File: src/rtl/instr_encoder.sv
// instr_encoder: encodes mnemonic requests into 32-bit MIPS words and queues them in a
// 4-entry FIFO. The head word is presented with its byte address (4 x words popped).
// Illegal opcodes complete the handshake, are dropped, and raise a sticky error flag.
// Optional feature: define INSTR_ENC_NOP_PAD_EN to append a delay-slot NOP after j/jal/jr.
module instr_encoder (
    input  logic        Clk,
    input  logic        Reset,
    input  logic        InValid,
    output logic        InReady,
    input  logic [4:0]  InOp,
    input  logic [4:0]  InRs,
    input  logic [4:0]  InRt,
    input  logic [4:0]  InRd,
    input  logic [4:0]  InShamt,
    input  logic [25:0] InImm,
    output logic        OutValid,
    input  logic        OutReady,
    output logic [31:0] OutInstr,
    output logic [31:0] OutAddr,
    output logic [2:0]  Count,
    output logic        ErrIllegal
);

`ifdef INSTR_ENC_NOP_PAD_EN
    // Keep room for a jump plus its delay-slot NOP.
    localparam logic [2:0] ReadyMax = 3'd2;
    localparam logic       PadEn    = 1'b1;
`else
    localparam logic [2:0] ReadyMax = 3'd3;
    localparam logic       PadEn    = 1'b0;
`endif

    logic [31:0] mem_q [4];
    logic [1:0]  wr_ptr_q, wr_ptr_d;
    logic [1:0]  rd_ptr_q, rd_ptr_d;
    logic [2:0]  count_q, count_d;
    logic [31:0] addr_q, addr_d;
    logic        err_q, err_d;

    logic [31:0] enc_word;
    logic        enc_legal;
    logic        enc_jump;
    logic        push;
    logic        pop;
    logic [2:0]  push_n;

    // Translate the request fields into a MIPS word.
    always_comb begin
        enc_word  = '0;
        enc_legal = 1'b1;
        enc_jump  = 1'b0;
        unique case (InOp)
            5'd0:  enc_word = {6'h00, InRs, InRt, InRd, 5'd0, 6'h20};
            5'd1:  enc_word = {6'h00, InRs, InRt, InRd, 5'd0, 6'h22};
            5'd2:  enc_word = {6'h00, InRs, InRt, InRd, 5'd0, 6'h24};
            5'd3:  enc_word = {6'h00, InRs, InRt, InRd, 5'd0, 6'h25};
            5'd4:  enc_word = {6'h00, InRs, InRt, InRd, 5'd0, 6'h27};
            5'd5:  enc_word = {6'h00, InRs, InRt, InRd, 5'd0, 6'h26};
            5'd6:  enc_word = {6'h00, 5'd0, InRt, InRd, InShamt, 6'h00};
            5'd7:  enc_word = {6'h00, 5'd0, InRt, InRd, InShamt, 6'h02};
            5'd8:  enc_word = {6'h00, InRs, InRt, InRd, 5'd0, 6'h2a};
            5'd9: begin
                enc_word = {6'h00, InRs, 15'd0, 6'h08};
                enc_jump = 1'b1;
            end
            5'd10: enc_word = {6'h1c, InRs, InRt, InRd, 5'd0, 6'h02};
            5'd11: enc_word = {6'h08, InRs, InRt, InImm[15:0]};
            5'd12: enc_word = {6'h23, InRs, InRt, InImm[15:0]};
            5'd13: enc_word = {6'h2b, InRs, InRt, InImm[15:0]};
            5'd14: enc_word = {6'h28, InRs, InRt, InImm[15:0]};
            5'd15: enc_word = {6'h21, InRs, InRt, InImm[15:0]};
            5'd16: enc_word = {6'h20, InRs, InRt, InImm[15:0]};
            5'd17: enc_word = {6'h29, InRs, InRt, InImm[15:0]};
            5'd18: begin
                enc_word = {6'h02, InImm};
                enc_jump = 1'b1;
            end
            5'd19: begin
                enc_word = {6'h03, InImm};
                enc_jump = 1'b1;
            end
            5'd20: enc_word = {6'h0c, InRs, InRt, InImm[15:0]};
            5'd21: enc_word = {6'h0d, InRs, InRt, InImm[15:0]};
            5'd22: enc_word = {6'h0e, InRs, InRt, InImm[15:0]};
            5'd23: enc_word = {6'h0a, InRs, InRt, InImm[15:0]};
            default: enc_legal = 1'b0;
        endcase
    end

    // Handshakes and next-state for pointers, occupancy, address and error flag.
    always_comb begin
        InReady  = (count_q <= ReadyMax);
        OutValid = (count_q != 3'd0);
        push     = InValid && InReady;
        pop      = OutValid && OutReady;
        push_n   = 3'd0;
        if (push && enc_legal) begin
            push_n = (PadEn && enc_jump) ? 3'd2 : 3'd1;
        end
        wr_ptr_d = wr_ptr_q + push_n[1:0];
        rd_ptr_d = rd_ptr_q + {1'b0, pop};
        count_d  = count_q + push_n - {2'b00, pop};
        addr_d   = pop ? (addr_q + 32'd4) : addr_q;
        err_d    = err_q | (push && !enc_legal);
    end

    // Control state; reset discards the queue and clears the error flag.
    always_ff @(posedge Clk or posedge Reset) begin
        if (Reset) begin
            wr_ptr_q <= '0;
            rd_ptr_q <= '0;
            count_q  <= '0;
            addr_q   <= '0;
            err_q    <= 1'b0;
        end else begin
            wr_ptr_q <= wr_ptr_d;
            rd_ptr_q <= rd_ptr_d;
            count_q  <= count_d;
            addr_q   <= addr_d;
            err_q    <= err_d;
        end
    end

    // FIFO storage; contents are don't-care while the slot is empty.
    always_ff @(posedge Clk) begin
        if (push_n != 3'd0) begin
            mem_q[wr_ptr_q] <= enc_word;
        end
        if (push_n == 3'd2) begin
            mem_q[wr_ptr_q + 2'd1] <= 32'h0000_0000;
        end
    end

    // Head word is forced to zero when empty so reset shows 0 immediately.
    always_comb begin
        OutInstr   = OutValid ? mem_q[rd_ptr_q] : 32'h0;
        OutAddr    = addr_q;
        Count      = count_q;
        ErrIllegal = err_q;
    end

endmodule

File: config.mk
export PLATFORM = ihp-sg13g2
export DESIGN_NAME = instr_encoder
export DESIGN_NICKNAME = d
export VERILOG_FILES = /design/src/rtl/instr_encoder.sv
export SDC_FILE = /design/constraint.sdc
export NUM_CORES = 1
export LEC_CHECK = 0
export BUFFER_PORTS_ARGS = -buffer_cell sg13g2_buf_2
export CELL_PAD_IN_SITES_DETAIL_PLACEMENT = 2
export CELL_PAD_IN_SITES_GLOBAL_PLACEMENT = 2
export CORE_MARGIN = 20
export CORE_UTILIZATION = 25
export CTS_BUF_LIST = sg13g2_buf_8
export DETAILED_ROUTE_END_ITERATION = 10
export PLACE_DENSITY_LB_ADDON = 0.1
export SLEW_MARGIN = 40
export SYNTH_ARGS = -nofsm -noshare
export SYNTH_HDL_FRONTEND = slang
export SYNTH_SLANG_ARGS = --single-unit
File: constraint.sdc
create_clock -name Clk -period 1.18 [get_ports Clk]
set_clock_uncertainty 0.05 [all_clocks]
set_input_delay 0.236 -clock Clk [delete_from_list [all_inputs] [get_ports Clk]]
set_output_delay 0.236 -clock Clk [all_outputs]
set_load 0.03 [all_outputs]
Yosys cells after proc, flatten, opt, wreduce, memory -nomap -nowiden --
Memory sizes are Yosys's and may differ from the RTL's. Cells that the tools add are included.
Cells by class: bitwise operators 1, $lt $le $gt $ge 1, add/subtract/negate cells 6, eq/ne operators 24, reductions and logical operators 10, muxes and demuxes 11
Operators with widths (number):
- $pmux W32 S24 | 1
- $mux W32 | 2
- $eq A5 B4 Y1 const B | 8
- $eq A5 B5 Y1 const B | 8
- $add A32 B3 Y32 const B | 1
- $reduce_or A32 Y1 | 1
- $reduce_or A24 Y1 | 1
- $eq A5 B3 Y1 const B | 4
- $eq A5 B2 Y1 const B | 2
- $mux W1 | 7
- $reduce_bool A3 Y1 | 2
- $eq A5 B1 Y1 const B | 1
- $logic_not A5 Y1 | 1
- $logic_and A1 B1 Y1 | 4
- $add A3 B3 Y3 | 1
- $eq A3 B2 Y1 const B | 1
- $le A3 B2 Y1 const B | 1
- $sub A3 B1 Y3 | 1
- $add A2 B1 Y2 | 1
- $add A2 B1 Y2 const B | 1
- $add A2 B2 Y2 | 1
- $mux W2 | 1
- $logic_not A1 Y1 | 1
- $or A1 B1 Y1 | 1
Storage, ports and cells: output and inout bits 70, bits of input ports 55, bits in registers 40, word-level logic and storage cells 59, memories 1, bits in writable memories 128
Memory list:
- mem_q | words 4, bits a word 32, read ports 1, clocked after memory_dff 0, write ports 1, RTL line 33 | logic [31:0] mem_q [4];

Depth between registers and ports, before layout --
Gate-level depths: netlist (run 1).
word-level depth 10, depth in mapped cells 8, mapped depth without buffers 5

Least setup slack after synthesis (run 1) --
No wires, ideal clock.
path kind register -> register, start reg addr_q[6] (netlist: OutAddr[6]), end reg addr_q[25] (netlist: OutAddr[25]), data required time 1.004 ns, setup time 0.126 ns, arrival 1.169 ns, stages on the path, launching flop included 8, period minus slack after synthesis 1.345 ns, path buffers 2, path slack -0.165 ns, cells stage by stage dfrbpq_1 buf_8 nand4_1 nor4_1 and2_1 buf_8 nand4_1 xnor2_1
On the way: word-level cells in the longest chain between the ends 1
RTL lines:
- start, declared | RTL line 37 | logic [31:0] addr_q, addr_d;
- start signal, assigned | RTL line 119 | addr_q <= addr_d;
- $add A32 B3 Y32 | RTL line 103 | addr_d = pop ? (addr_q + 32'd4) : addr_q;
Every way passes these cells. A chain may end at the register's enable or synchronous reset.

Worst setup path after layout (run 1) --
start reg rd_ptr_q[0], end out OutInstr[30]
On the way: word-level cells in the longest chain between the ends 2
RTL lines:
- start, declared | RTL line 35 | logic [1:0] rd_ptr_q, rd_ptr_d;
- start signal, assigned | RTL line 117 | rd_ptr_q <= rd_ptr_d;
- $mem_v2 Z4 W32
- $mux W32 | RTL line 136 | OutInstr = OutValid ? mem_q[rd_ptr_q] : 32'h0;
- end, declared | RTL line 18 | output logic [31:0] OutInstr,
Every way passes these cells.

==> reports/metrics.yaml, run 1 <==
synthesis.area_mm2: 0.0144
cts_buffer_depth: 3
yosysSeqAreaShare: 0.563
hold_ws_ps: 138
rrSetupSlack_ps: -30
grt_max_degree: 17
fin_crit_ps: 1420
die-area_mm2: 0.0786
antenna-diode-count: 0
fin_area_mm2: 0.0224
multiInputGateArea_mm2: 0.00615
drt_first_pass_iters: 4
layout.nets: 1258
seqPwrFrac: 0.450
vdd_drop_max_v: 0.0104
cp.required_ps: 890
dp_hpwl_um: 28000
use_metal2: 0.143
vias_per_cell: 5.41
cp.depth: 5
grt_usage: 0.0609
r2r_cells: 7
gp_congestion: 0.496
post-route-period-util: 1.20
path_buf_inv: 3
worstSkewPairLatency_ps: 310
rsz0062_at_grt: "yes"
netSwitchingPower_uw: 6460
hold_viol_final: 0
power.leakage_uw: 2.29
swShare: 0.256
root_buffer: "buf_8"
numCtsBuffers: 49
r2r_start: "OutAddr[12]"
start_util: 0.257
coreArea_mm2: 0.0562
antenna_found_initial: 0
cts_tree: "done"
combPwrFrac: 0.360
slew_violations: 0
rows: 62
grt_util_metal3: 0.104
worstPathMaxFanout: 7
timing.final.ws_setup_ps: -241
final_common_cell: "dfrbpq_1"
fp.dieW_um: 280
grt_pass1_vias: 7486
metal4_usage: 0
first_iter_violations: 199
finalSetupViolCount: 43
drive_gt1_frac: 0.365
layout_common_cells: "dfrbpq_1 (151), tiehi (128), buf_2 (116), o21ai_1 (110), buf_8 (91)"
dr_total_vias: 6534
drc_errors: 0
area_growth_pct: 54.9
rr_endpoint: "OutAddr[31]"
syn_inst: 754
htreeDepth: 5
status: "finished with violations"
cp_top_family: "buffers and inverters"
worstPathCellList: "buf_16, buf_16, mux4_1, and2_1, buf_4"
yosys_warnings: 1
clkSlewWorstSetupHoldPaths_ps: 30
ctsHoldBuffers: 0
numPortBuffers: 122
cp_slowest_cell: "mux4_1"
critPathCaptureType: "output pin"
numClockSinks: 166
avgSynthCellArea_um2: 19.2
max_cap_violations: 0
placed_cell_area_mm2: 0.0182
seq_area_mm2: 0.00816
hold_path_class: "in -> reg"
overflow: 0
routed_wl_um: 36800
cp-endpoint: "OutInstr[30]"
start_kind: "flop"
drv_fanout: 1
grt_pass1_wl_um: 54500
clkPwrFrac: 0.190
pin_count: 125
ys_seq_elements: 166
fillers: 3644
cp.arrival_ps: 1140
relSlewSlack: 0.880
violations: "max-fanout violations, negative setup slack"
wl_per_cell_um: 30.5
worstHoldPathCells: 4
synth_cell_types: 31
crit_top_cell: "buf_16"
max_stage_delay_ps: 260
p_int_uw: 18800
p_per_area_mw_per_mm2: 1130
tap_cells: 0
worstSetupPathType: "reg -> out"
busiest_layer: "Metal2"
startpoint: "rd_ptr_q[0]"
tightest_slew_ps: 300
max_freq_ghz: 0.704
ant_nets: 0
die_h_um: 280
-- power groups by stage --
stage	sequential [uW]	clock, uW	combinational (uW)
floorplan	11200	0	4420
global placement	11400	0	7060
detailed placement	11400	0	7130
CTS	11300	4920	8100
global route	11600	5170	9800
finish	11400	4810	9110
-- logic make-up after synthesis --
logic type | count (synthesis) | share of synthesized area
mux | 33 | 0.0857
buf+inv | 70 | 0.0433
flops | 166 | 0.563
other cells | 2 | 0.00100
xor+xnor | 36 | 0.0362
simple gates | 267 | 0.153
compound gates | 180 | 0.118
-- Yosys cell counts --
master    number  area (um^2)
mux2_1         1         18.1
and3_1         2         25.4
xor2_1         9          131
o21ai_1      110          998
nor2b_2        1         12.7
nand3_1       17          154
and2_1        47          426
buf_1         22          160
nand4_1       10          109
buf_8          4         94.3
nor4_1         4         43.5
nor3_2         3         49.0
a221oi_1       4         58.1
and4_1         2         29.0
mux4_1        32         1220
nand2_1      116          842
tiehi          1         7.26
nor2b_1        9         81.6
tielo          1         7.26
a21oi_1       39          354
a22oi_1       24          260
nor2_1        42          305
dfrbpq_1     166         8130
inv_1          9         49.0
buf_2         34          308
xnor2_1       27          392
nand2b_1      11         99.8
nor3_1         2         18.1
buf_4          1         14.5
a21o_1         3         38.1
or2_1          1         9.07
-- sequential cells by signal (all words and copies together) (netlist names) --
register    cells
Count           3
ErrIllegal      1
OutAddr        30
rd_ptr_q        2
wr_ptr_q        2
mem_q         128
-- final cells by class --
class                           count  share of cell area
Inverter                            9             0.00251
Multi-Input combinational cell    516               0.275
Clock inverter                      6             0.00146
Timing Repair Buffer              331               0.263
Tie cell                          130              0.0422
Sequential cell                   166               0.365
Clock buffer                       49              0.0517
-- worst min-delay path: stages --
cell and delay, ps:
buf_2 70, nand2b_2 40, buf_1 70, o21ai_1 50
-- metal layers --
layer / wire length (um) / vias to the layer above / part of all wire
Metal3: 16700 / 22 / 0.45
Metal5: 0 / - / 0
Metal2: 20000 / 2950 / 0.54
Metal4: 102 / 0 / 0.0028
Metal1: - / 3562 / -
-- worst min path at each step --
stage / slack [ps] / endpoint / start
4_1_cts: 110 / ErrIllegal / InValid
5_1_grt: 120 / ErrIllegal / InValid
3_3_place_gp: 220 / mem_q[3][24] / mem_q[3][24]
2_1_floorplan: 210 / mem_q[1][0] / mem_q[1][0]
3_5_place_dp: 230 / mem_q[2][16] / mem_q[2][16]
6_report: 140 / ErrIllegal / InValid
-- what timing repair did --
item / 4_1_cts / 5_1_grt
setup buffers: 14 / 17
pin swaps: 24 / 46
gates resized for setup: 125 / 187
hold endpoints to repair: 0 / 0
cloned: 0 / 0
setup endpoints to repair: 148 / 185
-- stage by stage --
step           TNS [ps]  power [uW]  worst slack [ps]   util  std cells
2_1_floorplan      -226       15700             -64.7      -        882
3_3_place_gp     -16800       18400              -217  0.323       1124
3_5_place_dp     -17220       18500              -190  0.323       1124
4_1_cts           -9300       24300              -314  0.364       1193
5_1_grt          -20180       26600              -340  0.398       1207
6_report          -6480       25300              -241  0.398       1207
(Power assumes the default switching activity.)
==> inputs of run 2 (changes only) <==
Settings changed: PLACE_DENSITY set to 0.55, PLACE_DENSITY_LB_ADDON 0.1 to unset.
==> reports/metrics.yaml, run 2 (synthesis gave the netlist of run 1 again) <==
rsz0062_at_grt: "yes"
seq_area_mm2: 0.00816
crit_top_cell: "buf_16"
setup-tns-final_ps: -6500
wl_metal4_um: 107
vias_per_cell: 5.32
largest_reg_flops: 128
wl_metal3_um: 16400
layout.nets: 1269
drive_gt1_frac: 0.326
hold_viol_final: 0
cp.arrival_ps: 1130
hold_path_end: "mem_q[0][4]"
post-route-period-util: 1.20
placed_cell_area_mm2: 0.0182
drv_fanout: 1
cp.required_ps: 890
rows: 62
finalSetupViolCount: 54
overflow: 0
fin_area_mm2: 0.0216
numClockSinks: 166
first_iter_violations: 191
rrSetupSlack_ps: -40
cts_buffer_depth: 3
dr.max_layer_used: "Metal4"
largest_register: "mem_q"
hold_path_class: "in -> reg"
worstSkewPairLatency_ps: 310
tightest_slew_ps: 270
gp_congestion: 0.497
worstPathCellList: "buf_16, buf_16, mux4_1, and2_1, buf_4"
fin_cells: 1219
worstHoldPathCells: 4
antenna_found_initial: 0
multiInputGateArea_mm2: 0.00603
p_int_uw: 18300
max_cap_violations: 0
wl_per_cell_um: 29.4
ctsHoldBuffers: 0
numCtsBuffers: 49
drt_first_pass_iters: 4
cp_slowest_cell: "mux4_1"
status: "finished with violations"
start_util: 0.257
violations: "max-fanout violations, negative setup slack"
timing.final.ws_setup_ps: -233
cts_tree: "done"
final_common_cell: "dfrbpq_1"
numPortBuffers: 122
grt_pass1_vias: 7459
max_freq_ghz: 0.708
power.leakage_uw: 2.31
clkPwrFrac: 0.196
coreArea_mm2: 0.0562
grt_pass1_wl_um: 53700
p_per_area_mw_per_mm2: 1140
vdd_drop_max_v: 0.0166
tap_cells: 0
slew_violations: 0
fillers: 3706
drc_errors: 0
layout_common_cells: "dfrbpq_1 (152), tiehi (128), buf_2 (119), o21ai_1 (110), buf_1 (99)"
routed_wl_um: 35800
r2r_start: "OutAddr[12]"
antenna-diode-count: 0
metal2_length_um: 19300
swShare: 0.255
die_h_um: 280
netSwitchingPower_uw: 6270
root_buffer: "buf_8"
worstPathMaxFanout: 8
grt_max_degree: 17
ant_nets: 0
htreeDepth: 5
fin_crit_ps: 1410
dp_cells: 1135
clkSlewWorstSetupHoldPaths_ps: 30
seqPwrFrac: 0.461
min-delay-start: "InImm[4]"
dp_hpwl_um: 27700
rr_endpoint: "OutAddr[30]"
max_stage_delay_ps: 260
relSlewSlack: 0.892
fp.dieW_um: 280
area_growth_pct: 49.5
start_kind: "flop"
grt_usage: 0.0598
pin_count: 125
dr_total_vias: 6489
r2r_cells: 7
critPathCaptureType: "output pin"
die-area_mm2: 0.0786
worstSetupPathType: "reg -> out"
final_util: 0.384
combPwrFrac: 0.343
## run 2: cell count changes in the layout (fill, tap and decap cells not counted), moves of 7 or more
| cell | delta |
|---|---|
| and2_1 | +7 |
| and2_2 | -7 |
| buf_1 | +18 |
| buf_16 | -21 |
| buf_4 | +14 |
| nand2_1 | +27 |
| nand2_2 | -27 |
## run 2: layer usage
metal,vias up,GRT usage
Metal5,-,0
Metal4,0,0
Metal3,21,0.102
Metal2,2874,0.141
Metal1,3594,-
## run 2: area by class of cell
class                      count  share of cell area
clock buffer                  49              0.0535
clock inverter                 7             0.00176
multi-input combinational    516               0.279
tie                          130              0.0437
sequential                   166               0.378
timing repair buffer         342               0.242
inverter                       9             0.00244
## run 2: power groups by stage
stage               clock (uW)  combinational, uW  sequential [uW]
finish                    4830               8420            11300
global route              5210               9120            11500
floorplan                    0               4420            11200
CTS                       4940               7840            11300
global placement             0               7080            11300
detailed placement           0               7190            11300
## run 2: how the worst max path moves through the flow
stage / start / endpoint
floorplan: OutAddr[9] / OutAddr[25]
global placement: InOp[3] / mem_q[3][25]
detailed placement: InOp[3] / mem_q[3][12]
CTS: rd_ptr_q[0] / OutInstr[30]
global route: rd_ptr_q[0] / OutInstr[30]
finish: rd_ptr_q[0] / OutInstr[30]
## run 2: timing repair
item	CTS	global route
endpoints found under the setup margin	171	178
resized for setup	69	168
setup buffers	13	17
pin swaps	29	30
## run 2: per-stage QoR
stage	hold slack [ps]	setup slack (ps)	total power [uW]
floorplan	212	-64.7	15700
global placement	222	-293	18400
detailed placement	227	-288	18500
CTS	133	-289	24100
global route	134	-331	25800
finish	160	-233	24600
## run 2: critical path: cells and delay by family (launching register included)
kind	cells	cell delay, ps
buffers and inverters	3	260
multiplexers	1	260
AND/OR/NAND/NOR	1	100
flip-flops	1	200
